<file path="src/rtl/imem_loader.sv">
// Instruction-memory loader: packs a byte stream (MSB first) into 16-bit words and writes them to
// sequential addresses. Define IMEM_LOADER_CHECKSUM_EN to require a trailing XOR checksum byte.
module imem_loader #(
    parameter int ADDR_W = 32,
    parameter int LEN_W  = 16
) (
    input  logic              clk,
    input  logic              rst_n,
    input  logic              start,
    input  logic [ADDR_W-1:0] base_addr,
    input  logic [LEN_W-1:0]  length,
    input  logic              abort,
    input  logic              in_valid,
    input  logic [7:0]        in_data,
    output logic              in_ready,
    output logic              mem_we,
    output logic [ADDR_W-1:0] mem_addr,
    output logic [15:0]       mem_wdata,
    output logic              busy,
    output logic              done,
    output logic              err
);

`ifdef IMEM_LOADER_CHECKSUM_EN
    typedef enum logic [2:0] {
        S_IDLE, S_LOAD_HI, S_LOAD_LO, S_WRITE, S_DONE, S_CHK
    } state_t;
`else
    typedef enum logic [2:0] {
        S_IDLE, S_LOAD_HI, S_LOAD_LO, S_WRITE, S_DONE
    } state_t;
`endif

    state_t            state_reg, state_next;
    logic [ADDR_W-1:0] addr_reg, addr_next;
    logic [LEN_W-1:0]  len_reg, len_next;
    logic [LEN_W-1:0]  idx_reg, idx_next;
    logic [LEN_W-1:0]  idx_inc;
    logic [15:0]       word_reg, word_next;
    logic              err_reg, err_next;
    logic              accept;
`ifdef IMEM_LOADER_CHECKSUM_EN
    logic [7:0]        xor_reg, xor_next;
`endif

    assign idx_inc = idx_reg + 1'b1;
    assign accept  = in_valid && in_ready;

    always_ff @(posedge clk or negedge rst_n) begin
        if (!rst_n) begin
            state_reg <= S_IDLE;
            addr_reg  <= '0;
            len_reg   <= '0;
            idx_reg   <= '0;
            word_reg  <= '0;
            err_reg   <= 1'b0;
`ifdef IMEM_LOADER_CHECKSUM_EN
            xor_reg   <= '0;
`endif
        end else begin
            state_reg <= state_next;
            addr_reg  <= addr_next;
            len_reg   <= len_next;
            idx_reg   <= idx_next;
            word_reg  <= word_next;
            err_reg   <= err_next;
`ifdef IMEM_LOADER_CHECKSUM_EN
            xor_reg   <= xor_next;
`endif
        end
    end

    always_comb begin
        state_next = state_reg;
        addr_next  = addr_reg;
        len_next   = len_reg;
        idx_next   = idx_reg;
        word_next  = word_reg;
        err_next   = err_reg;
`ifdef IMEM_LOADER_CHECKSUM_EN
        xor_next   = xor_reg;
`endif
        case (state_reg)
            S_IDLE: begin
                if (start) begin
                    addr_next  = base_addr;
                    len_next   = length;
                    idx_next   = '0;
                    err_next   = 1'b0;
`ifdef IMEM_LOADER_CHECKSUM_EN
                    xor_next   = '0;
`endif
                    state_next = (length == '0) ? S_DONE : S_LOAD_HI;
                end
            end
            S_LOAD_HI: begin
                if (accept) begin
                    word_next[15:8] = in_data;
`ifdef IMEM_LOADER_CHECKSUM_EN
                    xor_next        = xor_reg ^ in_data;
`endif
                    state_next      = S_LOAD_LO;
                end
            end
            S_LOAD_LO: begin
                if (accept) begin
                    word_next[7:0] = in_data;
`ifdef IMEM_LOADER_CHECKSUM_EN
                    xor_next       = xor_reg ^ in_data;
`endif
                    state_next     = S_WRITE;
                end
            end
            S_WRITE: begin
                // Address wraps silently modulo 2^ADDR_W.
                idx_next  = idx_inc;
                addr_next = addr_reg + 1'b1;
                if (idx_inc == len_reg) begin
`ifdef IMEM_LOADER_CHECKSUM_EN
                    state_next = S_CHK;
`else
                    state_next = S_DONE;
`endif
                end else begin
                    state_next = S_LOAD_HI;
                end
            end
`ifdef IMEM_LOADER_CHECKSUM_EN
            S_CHK: begin
                if (accept) begin
                    if (in_data != xor_reg) err_next = 1'b1;
                    state_next = S_DONE;
                end
            end
`endif
            S_DONE: state_next = S_IDLE;
            default: state_next = S_IDLE;
        endcase

        // Abort overrides everything outside IDLE; a partially packed word is simply dropped.
        if (abort && state_reg != S_IDLE) begin
            state_next = S_IDLE;
            err_next   = 1'b1;
        end
    end

`ifdef IMEM_LOADER_CHECKSUM_EN
    assign in_ready = (state_reg == S_LOAD_HI) || (state_reg == S_LOAD_LO) || (state_reg == S_CHK);
`else
    assign in_ready = (state_reg == S_LOAD_HI) || (state_reg == S_LOAD_LO);
`endif
    assign mem_we    = (state_reg == S_WRITE);
    assign mem_addr  = addr_reg;
    assign mem_wdata = word_reg;
    assign busy      = (state_reg != S_IDLE) && (state_reg != S_DONE);
    assign done      = (state_reg == S_DONE) && !abort;
    assign err       = err_reg;

endmodule

</file>
<file path="config.mk">
export PLATFORM = asap7
export DESIGN_NAME = imem_loader
export DESIGN_NICKNAME = d
export VERILOG_FILES = /design/src/rtl/imem_loader.sv
export SDC_FILE = /design/constraint.sdc
export NUM_CORES = 1
export LEC_CHECK = 0
export BUFFER_PORTS_ARGS = -buffer_cell BUFx2_ASAP7_75t_R
export CAP_MARGIN = 20
export CORE_ASPECT_RATIO = 1.4
export CORE_MARGIN = 1
export CORE_UTILIZATION = 49
export CORNER = TC
export DETAILED_ROUTE_END_ITERATION = 16
export GPL_ROUTABILITY_DRIVEN = 0
export PLACE_DENSITY = 0.75
export SYNTH_ARGS = -nofsm -noshare
export SYNTH_HDL_FRONTEND = slang
export SYNTH_SLANG_ARGS = --single-unit
export TNS_END_PERCENT = 50
</file>
<file path="constraint.sdc">
# times in ps, capacitances in fF
create_clock -name clk -period 330 [get_ports clk]
set_clock_uncertainty 5 [all_clocks]
set_input_delay 66 -clock clk [delete_from_list [all_inputs] [get_ports clk]]
set_output_delay 66 -clock clk [all_outputs]
set_load 3 [all_outputs]
</file>
==> results of run 1 <==
final timing paths:
kind	startpoint	end	slack, ps	cells past startpoint
max	mem_addr[0]	mem_addr[24]	-15	8
min	rst_n	len_reg[9]	9	1
max reg2reg	mem_addr[0]	mem_addr[24]	-15	8
min reg2reg	err	err	52	1
max in group asynchronous	rst_n	mem_addr[10]	212	2
min in group clk	base_addr[16]	mem_addr[16]	12	3
through the flow:
stage	hold slack [ps]	std cells	TNS [ps]
finish	8.975	903	-100.4
global route	10.99	903	-197.7
CTS	11.66	902	-97.31
detailed placement	52.38	881	-97.81
global placement	53.21	881	-55.51
floorplan	39.84	633	-288.1
worst register-to-register path, stage delays in order, from the launching register on:
cell and delay [ps]:
DFFASRHQNx1 65, OR4x2 50, OR4x2 46, OR5x1 66
BUFx3 31, BUFx6f 17, OR2x2 21, AO21x1 21
AO21x1 21
cell families after synthesis:
logic type | share of synthesized area, %
flip-flops | 43.19
other | 0.05932
XOR/XNOR | 4.805
buffers and inverters | 8.701
AO/OA/AOI/OAI | 22.19
AND/OR/NAND/NOR | 21.06
layout by cell type, fill, tap and decap left out, types with 3 or more instances in the layout:
cell type,instances
AO21x1,84
BUFx3,62
OR3x1,26
OR2x2,9
OA21x2,11
NAND2x1,15
AO32x1,22
OA211x2,6
INVx1,85
BUFx6f,6
AND2x2,10
OR4x1,15
DFFASRHQNx1,84
NOR3x1,3
TIEHIx1,84
BUFx4,9
NOR2x1,39
AND4x1,13
AO221x1,7
AND3x1,18
OAI21x1,16
BUFx2,113
OR4x2,4
OR5x1,7
XNOR2x2,18
XOR2x2,3
what timing repair did:
action,CTS,global route
endpoints found under the setup margin,16,17
cloned,1,0
setup buffers,4,1
gates resized for setup,3,3
hold buffers,0,0
pin swaps,7,5
per-layer routing:
metal	GRT usage, %	share of wire (%)
M4	3.125	10
M5	3.148	4.3
M7	0	0
M3	23.97	54
M6	0	0
M2	21.28	31
power by group through the flow:
stage | sequential, mW | clock (mW) | combinational, mW
2_1_floorplan | 0.549 | 0 | 0.583
4_1_cts | 0.548 | 0.207 | 0.831
3_3_place_gp | 0.551 | 0 | 0.811
6_report | 0.550 | 0.207 | 0.830
5_1_grt | 0.557 | 0.217 | 0.867
3_5_place_dp | 0.555 | 0 | 0.820
final cells by class:
type                            count  area (um^2)
Multi-Input combinational cell    345        35.79
Timing Repair Buffer              182        14.65
Fill cell                         799        52.78
Tie cell                           84        3.674
Clock buffer                       13        1.677
Tap cell                          106        3.091
Sequential cell                    84        31.84
Clock inverter                      3       0.3062
Inverter                           86        3.776
==> reports/summary.txt, run 1 <==
Critical Path End Type: flop
top cells by area, synth: DFFASRHQNx1, AO21x1, INVx1, NOR2x1, XNOR2x2
GRT Residual Overflow: 0
DR WL M3: 943 um
Num CTS Buffers: 9
P_leak: 68.63 nW
crit-path max FO: 7
Clk pin slew, worst setup/hold paths: 27 ps
most frequent cell after synthesis: INVx1
Distinct cells, synth: 36
DRC Markers: 0
dpl ws: -15.88 ps
Die H: 16.51 um
slew margin rel.: 58.98%
crit share post-route: 104.4%
ys async rst share: 100.0%
# setup viols final: 13
Via Count: 6,192
vias in the first global route: 6,065
Bufs and invs on worst path: 2
clk buf depth: 2
Routed M4 length: 183 um
min cycle time layout: 344.5 ps
Post-layout nets: 853
max reg flops: 32
setup ws final: -14.51 ps
WL per Instance: 1.937 um
post-DR vias/cell: 6.857
Tot Pwr: 1.587 mW
Initial DRC Count: 188
share of cells above drive strength 1: 33.88%
DPL Wire Length: 1344 um
sequential share of the synthesized area: 43.19%
min-delay worst type: input port to asynchronous set/reset pin
Area Overhead vs Synth: 28.59%
Logic pwr share: 52.3%
M2 wire length: 546 um
DR pass1 iterations: 4
I/O Buffers: 113
ys flop type: DFFASRHQNx1
CP cell instances: OR4x2 > OR4x2 > OR5x1 > BUFx3 > BUFx6f > OR2x2 > AO21x1 > AO21x1
core area: 147.6 um^2
synthesized area per cell: 0.1341 um^2
largest stage delay on the critical path: 66 ps
arrival time at the worst endpoint: 403 ps
Post-DP Area: 91.93 um^2
Die Footprint: 204.2 um^2
failing checks: setup timing
synth warn: 1
H-tree depth: 3
CP required: 389 ps
Final Util: 64.24%
status: finished with violations
Pint: 949.4 uW
list of most frequent post-synthesis cells: INVx1, AO21x1, DFFASRHQNx1
DRT Wirelength: 1749 um
antenna cells: 0
crit-path leading delay family: simple AND/OR/NAND/NOR gates
Seq pwr share: 34.6%
Setup CP Type: flop to flop
Slew @ Worst Pin: 131.3 ps
RSZ-0062 raised after global routing: true
max-slew violation total from the final report: 0
pin count of the biggest net entering global routing: 41
Post-Syn Area: 73.73 um^2
Synth area leader: DFFASRHQNx1
standard-cell row count: 53
design area: 94.81 um^2
Initial Utilization: 49.96%
Hold Fails Final Rpt: 0
synthesized flop and latch total: 84
CTS tree: built
clock share of power: 13.0%
Peak Freq: 2903 MHz
Max Cap Viol: 0
Clk Latency, worst-skew pair: 65 ps
share of the synthesized area in the top cell type: 43.19%
Peak VDD IR: 6.646 mV
Die W: 12.37 um
Startpoint Class: flop
cells after synthesis: 550
Pwr Density: 16,740 mW/mm^2
switching share of power: 40.19%
first-pass GRT wire length: 2827 um
IO Count: 114
sw power: 637.9 uW
Clock Sink Count: 84
total track usage: 10.64%
slowest CP cell: OR5x1
root cell of the clock tree: BUFx4
Post-DRT Antenna Nets: 0
Note: power is estimated with default switching activity, not from simulation.
==> run 2: changes to the inputs <==
- CORE_ASPECT_RATIO: 1.4 -> not set
==> run 2 against run 1 <==
Compared with the run above: the flow still finishes with violations (setup timing); first-iteration DRC count grew 4.8%; wire length rose by 1.0%; global-route usage shrank 0.12 points; hold slack gained 3.3 ps; highest routed layer unchanged.
==> reports/summary.txt, run 2 (synthesized netlist as in run 1, its figures left out) <==
busiest grt layer: M2 (was M3)
Max Cap Viol: 0 (unchanged)
Pwr Density: 16,850 mW/mm^2 (was 16,740 mW/mm^2)
I/O Buffers: 113 (unchanged)
Die Footprint: 203.5 um^2 (was 204.2 um^2)
worst r2r src: mem_addr[7] (was mem_addr[0])
flip-flop and latch area: 31.84 um^2 (unchanged)
DRT Wirelength: 1767 um (was 1749 um)
area of the multi-input gates: 36.19 um^2 (was 35.79 um^2)
max-slew violation total from the final report: 0 (unchanged)
worst r2r dst: mem_addr[31] (was mem_addr[24])
pin count of the biggest net entering global routing: 53 (was 41)
Area Overhead vs Synth: 29.31% (was 28.59%)
antenna cells: 0 (unchanged)
first-pass GRT wire length: 2832 um (was 2827 um)
M2 GRT Util: 25.14% (was 21.28%)
Setup crit end: mem_addr[31] (was mem_addr[24])
Fill cells: 784 (was 799)
IO Count: 114 (unchanged)
WL per Instance: 1.985 um (was 1.937 um)
post-DR vias/cell: 7.110 (was 6.857)
clk buf depth: 2 (unchanged)
DRC Markers: 0 (unchanged)
Initial DRC Count: 197 (was 188)
M4 usage: 3.231% (was 3.125%)
max reg flops: 32 (unchanged)
crit share post-route: 104.7% (was 104.4%)
setup TNS: -86.87 ps (was -100.4 ps)
total track usage: 10.52% (was 10.64%)
min cycle time layout: 345.6 ps (was 344.5 ps)
Num CTS Buffers: 9 (unchanged)
GR Layer Usage M3: 20.36% (was 23.97%)
H-tree depth: 3 (unchanged)
CP required: 372 ps (was 389 ps)
Clk Latency, worst-skew pair: 64 ps (was 65 ps)
Post-layout nets: 856 (was 853)
Critical Path End Type: flop (unchanged)
Hold Fails Final Rpt: 0 (unchanged)
Via Count: 6,328 (was 6,192)
Initial Utilization: 49.72% (was 49.96%)
commonest cells after routing, fill and taps aside: BUFx2, INVx1, AO21x1, DFFASRHQNx1, TIEHIx1 (unchanged)
Critical path origin: mem_addr[7] (was mem_addr[0])
DR pass1 iterations: 4 (unchanged)
Worst R2R Setup Slack: -16 ps (was -15 ps)
Peak Freq: 2894 MHz (was 2903 MHz)
P_leak: 70.67 nW (was 68.63 nW)
Die H: 14.27 um (was 16.51 um)
Peak VDD IR: 4.243 mV (was 6.646 mV)
CTS tree: built (unchanged)
R2R cell count: 7 (was 8)
worst hold slack: 12.31 ps (was 8.975 ps)
setup ws final: -15.55 ps (was -14.51 ps)
share of cells above drive strength 1: 34.63% (was 33.88%)
vias in the first global route: 5,900 (was 6,065)
most common cell after layout, fill and taps aside: BUFx2 (unchanged)
Slew @ Worst Pin: 143.0 ps (was 131.3 ps)
Clock Sink Count: 84 (unchanged)
standard-cell row count: 45 (was 53)
# setup viols final: 10 (was 13)
failing checks: setup timing (unchanged)
Clk pin slew, worst setup/hold paths: 24 ps (was 27 ps)
Setup CP Type: flop to flop (unchanged)
root cell of the clock tree: BUFx4 (unchanged)
Startpoint Class: flop (unchanged)
Post-DRT Antenna Nets: 0 (unchanged)
RSZ-0062 raised after global routing: true (unchanged)
status: finished with violations (unchanged)
Die W: 14.27 um (was 12.37 um)
core area: 148.3 um^2 (was 147.6 um^2)
Tot Pwr: 1.606 mW (was 1.587 mW)
min-delay worst type: input port to asynchronous set/reset pin (unchanged)
slew margin rel.: 55.32% (was 58.98%)
GRT Residual Overflow: 0 (unchanged)
crit-path max FO: 5 (was 7)
DPL Wire Length: 1304 um (was 1344 um)
arrival time at the worst endpoint: 387 ps (was 403 ps)
==> run 2: cell count changes in the layout (fill, tap and decap cells not counted), sizes merged <==
cell,previous run,this run
BUF,195,198
INV,89,88
OR4,19,20
==> run 2: stage by stage <==
step	worst slack [ps]	instance area, um^2	util (%)	instances
5_1_grt	-21.29	95.34	64.30	890
4_1_cts	-14.44	94.62	63.82	884
3_3_place_gp	-30.05	90.63	61.12	856
6_report	-15.55	95.34	64.30	890
2_1_floorplan	-44.48	77.38	-	633
3_5_place_dp	-40.61	90.63	61.12	856
==> run 2: how the worst min path moves through the flow <==
stage	startpoint	endpoint	slack, ps
4_1_cts	rst_n	len_reg[2]	10
3_3_place_gp	err	err	53
2_1_floorplan	rst_n	err	40
3_5_place_dp	err	err	54
5_1_grt	base_addr[16]	mem_addr[16]	8
6_report	rst_n	len_reg[2]	12
==> run 2: power by group <==
group	switching (mW)	internal (mW)	total (mW)	leakage, nW
clock network	0.100	0.107	0.207	2.56
registers	0.103	0.443	0.546	14.0
logic	0.433	0.420	0.853	54.1
==> run 2: final cells by class <==
type	instances	area share (%)
Clock buffer	14	1.942
Clock inverter	2	0.1529
Inverter	86	3.961
Multi-Input combinational cell	346	37.96
Sequential cell	84	33.40
Tap cell	90	2.753
Tie cell	84	3.854
Timing Repair Buffer	184	15.98
==> run 2: routing by layer <==
metal	part of all wire [%]	wire, um	vias up
M6	0	0	0
M7	0	0	-
M1	-	-	2321
M2	36	641	3419
M5	2.5	44	0
M4	13	236	57
M3	48	845	531
==> run 2: what timing repair did <==
action	CTS	global route
cloned	2	0
gates resized for setup	18	3
endpoints found under the hold margin	12	0
setup buffers	9	6
endpoints found under the setup margin	19	16
hold buffers	1	0
pin swaps	13	15
==> run 2: worst max-delay path, cell delays in order (launching register included) <==
cell and delay [ps]:
DFFASRHQNx1 65, OR4x1 49, OR4x2 51, OR5x2 69
BUFx6f 27, NOR3x2 11, AND3x1 27, AO221x1 22
